[src/rtl/dco_pkg.sv]
// Shared definitions for the DCO frequency meter.
// Holds the measurement FSM state type, gate-window sizing constants and the
// helper that turns a gate select code into a window length in clk cycles.
package dco_pkg;

  typedef enum logic [1:0] {
    StIdle,
    StMeasure,
    StDone
  } dco_state_e;

  // Shortest gate window is 2^GATE_BASE_LOG2 cycles.
  localparam int unsigned GATE_BASE_LOG2 = 6;
  localparam int unsigned GATE_SEL_W     = 3;
  // Wide enough to hold the longest window, 2^(GATE_BASE_LOG2 + 2^GATE_SEL_W - 1).
  localparam int unsigned GATE_CNT_W     = GATE_BASE_LOG2 + (1 << GATE_SEL_W);

  // Window length N = 2^(sel + GATE_BASE_LOG2).
  function automatic logic [GATE_CNT_W-1:0] gate_len(input logic [GATE_SEL_W-1:0] sel);
    logic [GATE_CNT_W-1:0] one;
    one = GATE_CNT_W'(1);
    return one << (int'(sel) + GATE_BASE_LOG2);
  endfunction

endpackage

[src/rtl/dco_edge_sync.sv]
// Synchronizer plus rising-edge detector for an asynchronous DCO tap.
// The whole chain freezes while ena is low so that a paused measurement sees
// a continuous sample stream once it resumes.
//
// Ports:
//   clk      system clock, rising edge
//   rst_n    synchronous active-low reset, clears every flop
//   ena      advance the chain when high, hold when low
//   din      asynchronous input
//   edge_det one-cycle pulse per synchronized rising edge
//
// SYNC_STAGES must be at least 2.
module dco_edge_sync #(
  parameter int unsigned SYNC_STAGES = 2
) (
  input  logic clk,
  input  logic rst_n,
  input  logic ena,
  input  logic din,
  output logic edge_det
);

  logic [SYNC_STAGES-1:0] sync_q;
  logic                   dly_q;

  always_ff @(posedge clk) begin
    if (!rst_n) begin
      sync_q <= '0;
      dly_q  <= 1'b0;
    end else if (ena) begin
      sync_q <= {sync_q[SYNC_STAGES-2:0], din};
      dly_q  <= sync_q[SYNC_STAGES-1];
    end
  end

  assign edge_det = sync_q[SYNC_STAGES-1] & ~dly_q;

endmodule

[src/rtl/dco_freq_meter.sv]
// DCO frequency meter: counts synchronized rising edges of dco_in over a gate
// window of N = 2^(gate_sel+6) clk cycles, in single-shot or continuous mode.
//
// Ports:
//   clk         system clock, rising edge
//   rst_n       synchronous active-low reset; aborts any window in flight
//   ena         global enable; low freezes FSM, counters and synchronizer
//   dco_in      DCO output under measurement (asynchronous)
//   gate_sel    window length select, sampled at window start only
//   start       single-shot request, level-sampled in idle
//   cont        continuous mode, sampled in idle and at window end
//   count_out   edge count of the last completed window (saturating)
//   count_valid one-cycle pulse when count_out updates
//   busy        high while measuring and during the window-end cycle
//   overflow    sticky saturation flag, cleared at the next window start
module dco_freq_meter
  import dco_pkg::*;
#(
  parameter int unsigned CNT_W       = 16,
  parameter int unsigned SYNC_STAGES = 2
) (
  input  logic                  clk,
  input  logic                  rst_n,
  input  logic                  ena,
  input  logic                  dco_in,
  input  logic [GATE_SEL_W-1:0] gate_sel,
  input  logic                  start,
  input  logic                  cont,
  output logic [CNT_W-1:0]      count_out,
  output logic                  count_valid,
  output logic                  busy,
  output logic                  overflow
);

  localparam logic [CNT_W-1:0] CntMax = '1;

  dco_state_e            state_q, state_d;
  logic [GATE_CNT_W-1:0] gate_cnt_q, gate_cnt_d;
  logic [CNT_W-1:0]      edge_cnt_q, edge_cnt_d;
  logic [CNT_W-1:0]      count_out_q, count_out_d;
  logic                  count_valid_q, count_valid_d;
  logic                  overflow_q, overflow_d;
  logic                  edge_det;
  logic                  win_start;

  dco_edge_sync #(
    .SYNC_STAGES(SYNC_STAGES)
  ) u_edge_sync (
    .clk      (clk),
    .rst_n    (rst_n),
    .ena      (ena),
    .din      (dco_in),
    .edge_det (edge_det)
  );

  always_comb begin
    state_d       = state_q;
    gate_cnt_d    = gate_cnt_q;
    edge_cnt_d    = edge_cnt_q;
    count_out_d   = count_out_q;
    overflow_d    = overflow_q;
    count_valid_d = 1'b0;
    win_start     = 1'b0;

    if (ena) begin
      unique case (state_q)
        StIdle: begin
          if (start || cont) begin
            state_d   = StMeasure;
            win_start = 1'b1;
          end
        end
        StMeasure: begin
          gate_cnt_d = gate_cnt_q - 1'b1;
          if (edge_det) begin
            if (edge_cnt_q == CntMax) begin
              overflow_d = 1'b1;
            end else begin
              edge_cnt_d = edge_cnt_q + 1'b1;
            end
          end
          if (gate_cnt_q == GATE_CNT_W'(1)) begin
            state_d       = StDone;
            // Capture the updated count so an edge in the last cycle is kept.
            count_out_d   = edge_cnt_d;
            count_valid_d = 1'b1;
          end
        end
        StDone: begin
          if (cont) begin
            state_d   = StMeasure;
            win_start = 1'b1;
          end else begin
            state_d = StIdle;
          end
        end
        default: state_d = StIdle;
      endcase

      if (win_start) begin
        gate_cnt_d = gate_len(gate_sel);
        edge_cnt_d = '0;
        overflow_d = 1'b0;
      end
    end
  end

  always_ff @(posedge clk) begin
    if (!rst_n) begin
      state_q       <= StIdle;
      gate_cnt_q    <= '0;
      edge_cnt_q    <= '0;
      count_out_q   <= '0;
      count_valid_q <= 1'b0;
      overflow_q    <= 1'b0;
    end else begin
      state_q       <= state_d;
      gate_cnt_q    <= gate_cnt_d;
      edge_cnt_q    <= edge_cnt_d;
      count_out_q   <= count_out_d;
      count_valid_q <= count_valid_d;
      overflow_q    <= overflow_d;
    end
  end

  assign count_out   = count_out_q;
  assign count_valid = count_valid_q;
  assign busy        = (state_q != StIdle);
  assign overflow    = overflow_q;

endmodule
[config.mk]
export PLATFORM = asap7
export DESIGN_NAME = dco_freq_meter
export DESIGN_NICKNAME = d
export VERILOG_FILES = /design/src/rtl/dco_pkg.sv /design/src/rtl/dco_edge_sync.sv /design/src/rtl/dco_freq_meter.sv
export SDC_FILE = /design/constraint.sdc
export NUM_CORES = 1
export LEC_CHECK = 0
export BUFFER_PORTS_ARGS = -buffer_cell BUFx4_ASAP7_75t_R
export CAP_MARGIN = 20
export CORE_UTILIZATION = 55
export CORNER = TC
export CTS_BUF_LIST = BUFx2_ASAP7_75t_R
export DETAILED_ROUTE_END_ITERATION = 10
export PLACE_DENSITY = 0.87
export SLEW_MARGIN = 20
export SYNTH_ARGS = -nofsm -noshare
export SYNTH_HDL_FRONTEND = slang
export SYNTH_SLANG_ARGS = --single-unit
[constraint.sdc]
# times in ps, capacitances in fF
create_clock -name clk -period 605 [get_ports clk]
set_input_delay 30.25 -clock clk [delete_from_list [all_inputs] [get_ports clk]]
set_output_delay 30.25 -clock clk [all_outputs]
set_load 3 [all_outputs]
Yosys cells after proc, flatten, opt, wreduce, memory -nomap -nowiden. Index checks and enable logic that the tools add are counted. W data, S select, Z words.

Output and inout port bits: 19. Input port bits: 9. Logic and storage cells: 50. Bits in registers: 53.

Bitwise logic cells: 2. Shift operators: 1. Muxes and demuxes: 19. Add/sub/neg operators: 3. Reductions and logical operators: 11. Equality and inequality tests: 6.

Operators by type and width (count): $mux W16 (4); $mux W14 (2); $add A16 B1 Y16 const B (1); $eq A16 B16 Y1 const B (1); $eq A14 B1 Y1 const B (1); $shl A1 B4 Y14 const A (1); $sub A14 B1 Y14 const B (1); $mux W1 (9); $reduce_and A3 Y1 (3); $reduce_bool A2 Y1 (4); $pmux W2 S3 (1); $add A3 B3 Y4 const B (1); $mux W2 (2); $ne A2 B2 Y1 const B (2); $reduce_and A4 Y1 (1); $eq A2 B1 Y1 const B (1); $eq A2 B2 Y1 const B (1); $logic_not A2 Y1 (1); $pmux W1 S2 (1); $reduce_and A2 Y1 (1); $and A1 B1 Y1 (1); $logic_or A1 B1 Y1 (1); $not A1 Y1 (1).

Depth between registers and ports, before layout. Gate-level depths: netlist of run 1.

Depth in word-level cells: 6. Depth in mapped cells: 8. Gate-level depth less buffers: 5.

Cells and area by module. Synthesis of run 1 repeated with hierarchy kept, for this count alone.

Cells, all modules: 377. Area, all modules: 46.014 um^2.

By module, submodules not included: dco_freq_meter (area each 44.279 um^2, cells each 364, sequential area each 14.580 um^2, instances 1); dco_edge_sync (area each 1.735 um^2, cells each 13, sequential area each 0.875 um^2, instances 1).

Worst setup path after synthesis of run 1. No wires, ideal clock.

Path type: reg-to-reg. Start point: register edge_cnt_q[5]. End point: register edge_cnt_q[13]. Library setup time: 18.0 ps. Arrival: 280.9 ps. Path buffers: 2. Cell stages (with the launch flop): 8. Slack: 306.1 ps. Clock period less this slack: 298.9 ps. Required time: 587.0 ps. Cell sequence: DFFHQNx1 -> OR4x1 -> BUFx6f -> OR5x1 -> BUFx6f -> OR3x1 -> NAND2x1 -> OA21x2.

Word-level cells in the longest chain between the ends: 5. Elaborated cells on any way between the ends: 6. Classes of those cells: add/sub: 1; eq/ne: 1; mux: 4.

RTL lines: start: declaration (RTL line dco_freq_meter.sv:39) `logic [CNT_W-1:0] edge_cnt_q, edge_cnt_d;`; start signal: assignment (RTL line dco_freq_meter.sv:119) `edge_cnt_q <= edge_cnt_d;`; $add A16 B1 Y16 / $eq A16 B16 Y1 (equally long branches) (RTL line dco_freq_meter.sv:79, dco_freq_meter.sv:76); $mux W16 (*) (RTL line dco_freq_meter.sv:76) `if (edge_cnt_q == CntMax) begin`; $mux W16 (*) (RTL line dco_freq_meter.sv:75) `if (edge_det) begin`; $mux W16 (*) (RTL line dco_freq_meter.sv:66) `unique case (state_q)`; $mux W16 (*) (RTL line dco_freq_meter.sv:100) `if (win_start) begin`.

Every way passes the cells marked *; elsewhere a longest branch is shown, timed or not. The select of a mux whose other input is x is not followed. A chain may end at the register's enable or synchronous reset.

Final worst setup path of run 1.
Start point: register edge_cnt_q[4]. End point: register edge_cnt_q[14].

Same word-level chain as after synthesis.

==> out/summary.log, run 1 <==
[cts] number of sinks handled by clock tree synthesis 53
[timing] Slew Limit Fails 0
[cells_and_area] layout overhead on the synthesized area 7.38%
[synth] largest family of logic cells by synthesized area simple AND/OR/NAND/NOR gates
[cts] Skew-Pair Late Insertion Delay 59 ps
[cts] clock tree from TritonCTS done
[die] number of rows in the core area 33
[run_status] result of the run complete, no violations
[synth] library cell occupying the most area in the post-synthesis netlist DFFHQNx1_ASAP7_75t_R
[synth] #FFs+latches synth 53
[synth] Syn Std Cell Area 45.0 um^2
[die] area of the core region 80.4 um^2
[die] floorplan die area 122 um^2
[synth] post-synthesis area per instance 0.120 um^2
[worst_setup_path] startpoint of the most critical setup path edge_cnt_q[4]
[routing] DRC 0
[synth] fraction of synthesized cell area taken by the top area cell type 34.3%
[synth] XOR/XNOR Fraction of Synth Area 1.13%
[synth] fraction of registers with async set/reset 0%
[grt] number of global-route vias before repair 3143
[power_and_ir_drop] leak pwr 45.1 nW
[synth] distinct cell type count after synthesis 32
[timing] worst slew margin relative to its limit 60.8%
[cells_and_area] proportion of layout cells with a drive suffix above 1 25.5%
[die] starting utilization of the core area 56.1%
[grt] total congestion overflow after global routing 0
[worst_setup_path] CP Launch Type flip-flop
[cts] # resized after CTS 0
[timing] slew at the pin closest to its max-slew limit 125 ps
[routing] Pre-Repair DR Iteration Count 4
[routing] mean routed wirelength per cell 1.85 um
[worst_setup_path] critical path capture point edge_cnt_q[14]
[routing] sum of routed wire segments on M2 310 um
[timing] fin crit share 56.0%
[cts] Num CTS Buffers 5
[timing] Max Clock Freq 2950 MHz
[routing] via count of the routed design 3423
[timing] worst clock skew 6.08 ps
[power_and_ir_drop] Max VDD drop 0.00118 V
[synth] synthesized-area fraction occupied by and/or/nand/nor cells 33.5%
[hold_path] Hold WC Path Type in2reg
[routing] average vias per placed instance 7.54
[timing] final period demand of the worst path 339 ps
[place] Final GP Congestion 0.548
[power_and_ir_drop] power after layout 0.208 mW
[routing] uppermost layer routed M5
[cts] maximum buffer depth of the clock tree 2
[cts] root buffer cell BUFx2_ASAP7_75t_R
[cells_and_area] total inserted antenna cells 0
[synth] top_reg_cell synth DFFHQNx1_ASAP7_75t_R
[cts] clock transition at the registers of the reported paths 49 ps
[synth] sequential share of the synthesized area 34.3%
[routing] routed wire length on M4 84 um
[grt] first-pass GRT wire length 1.40 mm
[power_and_ir_drop] total power divided by cell area 4310 nW/um^2
[synth] fraction of the mapped netlist area in adder cells 0%
[worst_setup_path] largest fanout on the critical path 9
[cells_and_area] count of nets after finishing 396
[routing] Initial DRC Count 111
[timing] Final Hold Vio Count 0
[synth] most used standard cell by instance count after synthesis DFFHQNx1_ASAP7_75t_R
[synth] net count after synthesis 385
[timing] setup repair after global routing missed its margin no
[grt] largest net degree at the start of global routing 68
[worst_setup_path] destination of the worst register-to-register timing path edge_cnt_q[14]
[place] DP HPWL 588 um
[die] Vert. Die Dim 11.0 um
[routing] Post-Route WL 840 um
[synth] compound-gate portion of the synthesized area 21.5%
[worst_setup_path] WP data arrival 386 ps
[die] io pins 28
[place] count of buffers inserted at the top-level ports 27
[grt] Total Routing Usage GR 8.40%
[timing] final total negative setup slack 0 ps
[synth] most common library cells after synthesis DFFHQNx1_ASAP7_75t_R (53), INVx1_ASAP7_75t_R (51), AND3x1_ASAP7_75t_R (32), OA21x2_ASAP7_75t_R (24)
[job] count of max-cap constraint violations 0
[cts] Max H-tree Level 2
[routing] post-route ant nets 0
[synth] yosys synthesis warning count 1
[timing] Setup violations, final 0
[cells_and_area] count of fill cells added during filler insertion 434
[worst_setup_path] Register-to-Register Path Depth 5
[worst_setup_path] Worst Setup Path Type reg2reg
[synth] Synth Instances 376
[routing] M3 wirelength from detailed routing 433 um
[die] chip width 11.0 um
[worst_setup_path] worst r2r src edge_cnt_q[4]
[worst_setup_path] slack of the worst reg-to-reg path 266 ps
[worst_setup_path] data required time of the critical path 652 ps
[worst_setup_path] Worst setup EP type flip-flop
[synth] main area contributors after synthesis DFFHQNx1_ASAP7_75t_R (34%), AND3x1_ASAP7_75t_R (6.2%), OA21x2_ASAP7_75t_R (5.4%), INVx1_ASAP7_75t_R (5.0%), AND4x1_ASAP7_75t_R (4.8%)
report_power, final:
| part | switching, mW | internal [mW] | leakage [nW] |
|---|---|---|---|
| Combinational | 0.0273 | 0.0214 | 32.9 |
| Clock | 0.0334 | 0.0113 | 0.537 |
| Sequential | 0.00571 | 0.109 | 11.7 |
| Total | 0.0664 | 0.142 | 45.1 |
cell families (layout without fill, tap and decap cells):
family	after synthesis	after routing
simple gates	158	158
compound gates	86	86
buf+inv	76	88
flops	53	53
xor+xnor	3	3
timing repair:
action | in CTS | in global routing
setup endpoints to repair | 0 | 0
setup buffers | 0 | 0
hold endpoints to repair | 0 | 1
hold buffers | 0 | 1
cells in the final DEF (no fill, tap or decap), drive strengths merged:
master,instances
AO32,9
OR5,4
AND5,13
NOR3,1
AOI21,7
NAND3,2
AO33,2
OR2,5
OA211,10
XNOR2,3
OA21,24
AOI221,3
AO22,1
OR3,21
AO31,1
OAI21,7
OR4,11
AO21,19
NOR2,13
AND3,32
AND4,21
BUF,35
DFFHQN,53
NAND2,16
AO221,2
AND2,19
INV,53
OAI22,1
per-layer routing:
metal  up-vias  GRT usage (%)
M4          21           2.43
M3         216           17.1
M2        1813           19.7
M7           -              0
M1        1373              -
M6           0              0
M5           0           1.50
critical path, stage by stage (launching register included):
cell	delay, ps
DFFHQNx1_ASAP7_75t_R	83
OR4x1_ASAP7_75t_R	71
OR5x1_ASAP7_75t_R	83
OR3x1_ASAP7_75t_R	47
NAND2x1_ASAP7_75t_R	17
OA21x2_ASAP7_75t_R	22
sequential cells by signal, indices dropped and copies added (netlist names):
| name | flops |
|---|---|
| count_out | 16 |
| edge_cnt_q | 16 |
| gate_cnt_q | 14 |
| state_q | 2 |
| u_edge_sync.sync_q | 2 |
| count_valid | 1 |
| overflow | 1 |
| u_edge_sync.dly_q | 1 |
final cells by class:
class | instances | area (um^2) | share of cell area, %
Multi-Input combinational cell | 247 | 25.3 | 52.2
Sequential cell | 53 | 15.5 | 32.0
Timing Repair Buffer | 29 | 2.92 | 6.03
Inverter | 51 | 2.23 | 4.61
Tap cell | 66 | 1.92 | 3.98
Clock buffer | 6 | 0.437 | 0.904
Clock inverter | 2 | 0.131 | 0.271
metrics by stage:
| step | instances | cell area [um^2] | setup WS, ps | hold slack, ps | util [%] |
|---|---|---|---|---|---|
| finish | 454 | 48.4 | 266 | 8.55 | 60.2 |
| global route | 454 | 48.4 | 261 | 7.50 | 60.2 |
| CTS | 453 | 48.3 | 271 | 1.58 | 60.1 |
| detailed placement | 445 | 47.7 | 276 | 62.0 | 59.4 |
| global placement | 445 | 47.7 | 280 | 61.6 | 59.4 |
| floorplan | 376 | 45.0 | 306 | 49.7 | - |
worst min-delay path by stage:
stage	start	to	slack, ps	depth (start not counted)
detailed placement	count_out[13]	count_out[13]	62	1
CTS	dco_in	u_edge_sync.sync_q[0]	2	2
global placement	count_out[13]	count_out[13]	62	1
floorplan	dco_in	u_edge_sync.sync_q[0]	50	1
global route	ena	state_q[1]	8	3
finish	ena	state_q[1]	9	3
No activity file was read; power rests on OpenSTA's default activity.
==> inputs of run 2 (changes only) <==
PLACE_DENSITY = 0.9   (was 0.87)
clock period = 270 ps   (was 605 ps; I/O delays follow)
==> run 2 against run 1 <==
The run now ends with setup timing unresolved. Power up 130%. Fmax is 22% higher. Combinational power increased to 2.9 times the previous value. Global-route usage up 1.2 points. Critical path depth grew 1. Clock skew up 1.7 ps. Clock power increased by 100%. Flip-flop and latch count unchanged. Utilization up 7.0 points. Non-clock buffer count increased by 59. Critical path type unchanged.
==> out/summary.log, run 2 (synthesis gave the netlist of run 1 again) <==
[run_status] result of the run finished, violations left
[run_status] violations in the final reports setup timing
[timing] worst clock skew 7.80 ps
[grt] routing usage on M3 21.0%
[worst_setup_path] Worst setup EP type flip-flop
[cells_and_area] count of nets after finishing 455
[timing] Slew Limit Fails 0
[timing] Max Clock Freq 3600 MHz
[cts] Max H-tree Level 2
[worst_setup_path] library cell appearing most often on the critical path OR4x1_ASAP7_75t_R
[place] Final GP Congestion 0.553
[timing] final total negative setup slack -49.6 ps
[die] starting utilization of the core area 56.1%
[grt] busiest layer in global routing M3
[worst_setup_path] data required time of the critical path 318 ps
[timing] Worst Hold Slack 2.50 ps
[grt] first-pass GRT wire length 1.57 mm
[cells_and_area] total inserted antenna cells 0
[grt] M4 Use GR 2.20%
[worst_setup_path] WP data arrival 326 ps
[grt] M2 global-route usage 20.8%
[power_and_ir_drop] reported net switching power 0.151 mW
[worst_setup_path] biggest cell delay along the critical path 65 ps
[job] count of max-cap constraint violations 0
[worst_setup_path] cell-by-cell trace of the critical path OR4x1, OR5x1, BUFx6f, OR4x1, NAND2x1, OA21x2
[routing] DRC 0
[cts] maximum buffer depth of the clock tree 2
[timing] slew at the pin closest to its max-slew limit 85.0 ps
[worst_setup_path] worst r2r src edge_cnt_q[11]
[place] count of buffers inserted at the top-level ports 27
[timing] worst slew margin relative to its limit 73.4%
[die] floorplan die area 122 um^2
[place] DP HPWL 707 um
[worst_setup_path] CP Launch Type flip-flop
[hold_path] launch instance of the worst min-delay path dco_in
[cells_and_area] layout overhead on the synthesized area 19.8%
[cts] root buffer cell BUFx2_ASAP7_75t_R
[worst_setup_path] largest fanout on the critical path 5
[die] number of rows in the core area 33
[power_and_ir_drop] share of power burned in combinational logic 29.0%
[timing] post-route worst setup slack -7.64 ps
[routing] post-route ant nets 0
[die] chip width 11.0 um
[power_and_ir_drop] sequential cell fraction of total power 52.1%
[worst_setup_path] Largest delay share family, worst path simple AND/OR/NAND/NOR gates
[cts] Num CTS Buffers 5
[die] io pins 28
[grt] largest net degree at the start of global routing 37
[cts] clock tree from TritonCTS done
[grt] total congestion overflow after global routing 0
[worst_setup_path] Worst Setup Path Type reg2reg
[cts] clock transition at the registers of the reported paths 48 ps
[cells_and_area] commonest non-fill, non-tap cell in the layout DFFHQNx1_ASAP7_75t_R
[routing] via count of the routed design 3819
[place] pre-CTS WS -14.7 ps
[cells_and_area] most frequent cells in the layout DFFHQNx1_ASAP7_75t_R (53), INVx1_ASAP7_75t_R (51), BUFx3_ASAP7_75t_R (48)
[timing] final period demand of the worst path 278 ps
[timing] fin crit share 103%
[timing] Setup violations, final 14
[grt] Total Routing Usage GR 9.63%
[cells_and_area] proportion of layout cells with a drive suffix above 1 35.7%
[timing] setup repair after global routing missed its margin yes
[worst_setup_path] buffer and inverter count on the worst path 1
[power_and_ir_drop] leak pwr 56.2 nW
[power_and_ir_drop] fraction of power spent switching nets 31.3%
[hold_path] Hold WC Path Type in2reg
[die] area of the core region 80.4 um^2
[routing] Initial DRC Count 110
[routing] average vias per placed instance 7.47
[power_and_ir_drop] internal power of the cells 0.332 mW
[die] Vert. Die Dim 11.0 um
[cts] number of sinks handled by clock tree synthesis 53
[cts] Skew-Pair Late Insertion Delay 60 ps
[worst_setup_path] slack of the worst reg-to-reg path -8 ps
[power_and_ir_drop] clock share of power 18.9%
[worst_setup_path] startpoint of the most critical setup path edge_cnt_q[11]
[grt] number of global-route vias before repair 3545
[routing] Post-Route WL 965 um
[routing] Pre-Repair DR Iteration Count 2
[worst_setup_path] slowest cell on the critical path DFFHQNx1_ASAP7_75t_R
[routing] mean routed wirelength per cell 1.89 um
[power_and_ir_drop] total power divided by cell area 8960 nW/um^2
[power_and_ir_drop] Max VDD drop 0.00251 V
[timing] Final Hold Vio Count 0
run 2: cell type report:
| type | count | area [um^2] |
|---|---|---|
| Fill cell | 407 | 26.4 |
| Tap cell | 66 | 1.92 |
| Clock buffer | 5 | 0.365 |
| Timing Repair Buffer | 88 | 8.34 |
| Inverter | 51 | 2.23 |
| Multi-Input combinational cell | 247 | 25.6 |
| Clock inverter | 1 | 0.0583 |
| Sequential cell | 53 | 15.5 |
run 2: final timing paths:
kind                                               to  cells after the start
worst max-delay path                   edge_cnt_q[13]                      6
worst min-delay path            u_edge_sync.sync_q[0]                      3
worst max register to register         edge_cnt_q[13]                      6
worst min register to register          count_out[14]                      1
run 2: power groups by stage:
stage	registers (mW)	logic (mW)	clock network, mW
2_1_floorplan	0.265	0.101	0
3_3_place_gp	0.263	0.134	0
3_5_place_dp	0.263	0.137	0
4_1_cts	0.252	0.138	0.0900
5_1_grt	0.253	0.146	0.0950
6_report	0.252	0.140	0.0913
run 2: stage by stage:
stage | utilization (%) | total power, mW | std cells | area (um^2)
detailed placement | 64.9 | 0.400 | 492 | 52.1
global route | 67.2 | 0.493 | 511 | 54.0
finish | 67.2 | 0.483 | 511 | 54.0
CTS | 66.6 | 0.480 | 506 | 53.6
global placement | 64.9 | 0.397 | 492 | 52.1
floorplan | - | 0.366 | 376 | 45.1
run 2: per-layer routing:
metal | share of wire, % | wire [um] | vias up
M6 | 0.10 | 1 | 0
M3 | 53 | 509 | 277
M7 | 0 | 0 | -
M2 | 35 | 334 | 2021
M5 | 2.4 | 23 | 2
M4 | 9.9 | 96 | 29
M1 | - | - | 1490
run 2: what timing repair did:
action,CTS,global route
endpoints found under the hold margin,5,2
resized for setup,3,0
hold buffers,4,2
endpoints found under the setup margin,28,27
gates cloned,1,0
pin swaps,16,19
setup buffers,3,3
run 2: worst reg2reg max path, delay by kind of cell (launching register included):
kind,cells,stage delay [ps]
AND/OR/NAND/NOR,4,155
flip-flops,1,65
buffers and inverters,1,25
AO/OA/AOI/OAI,1,21
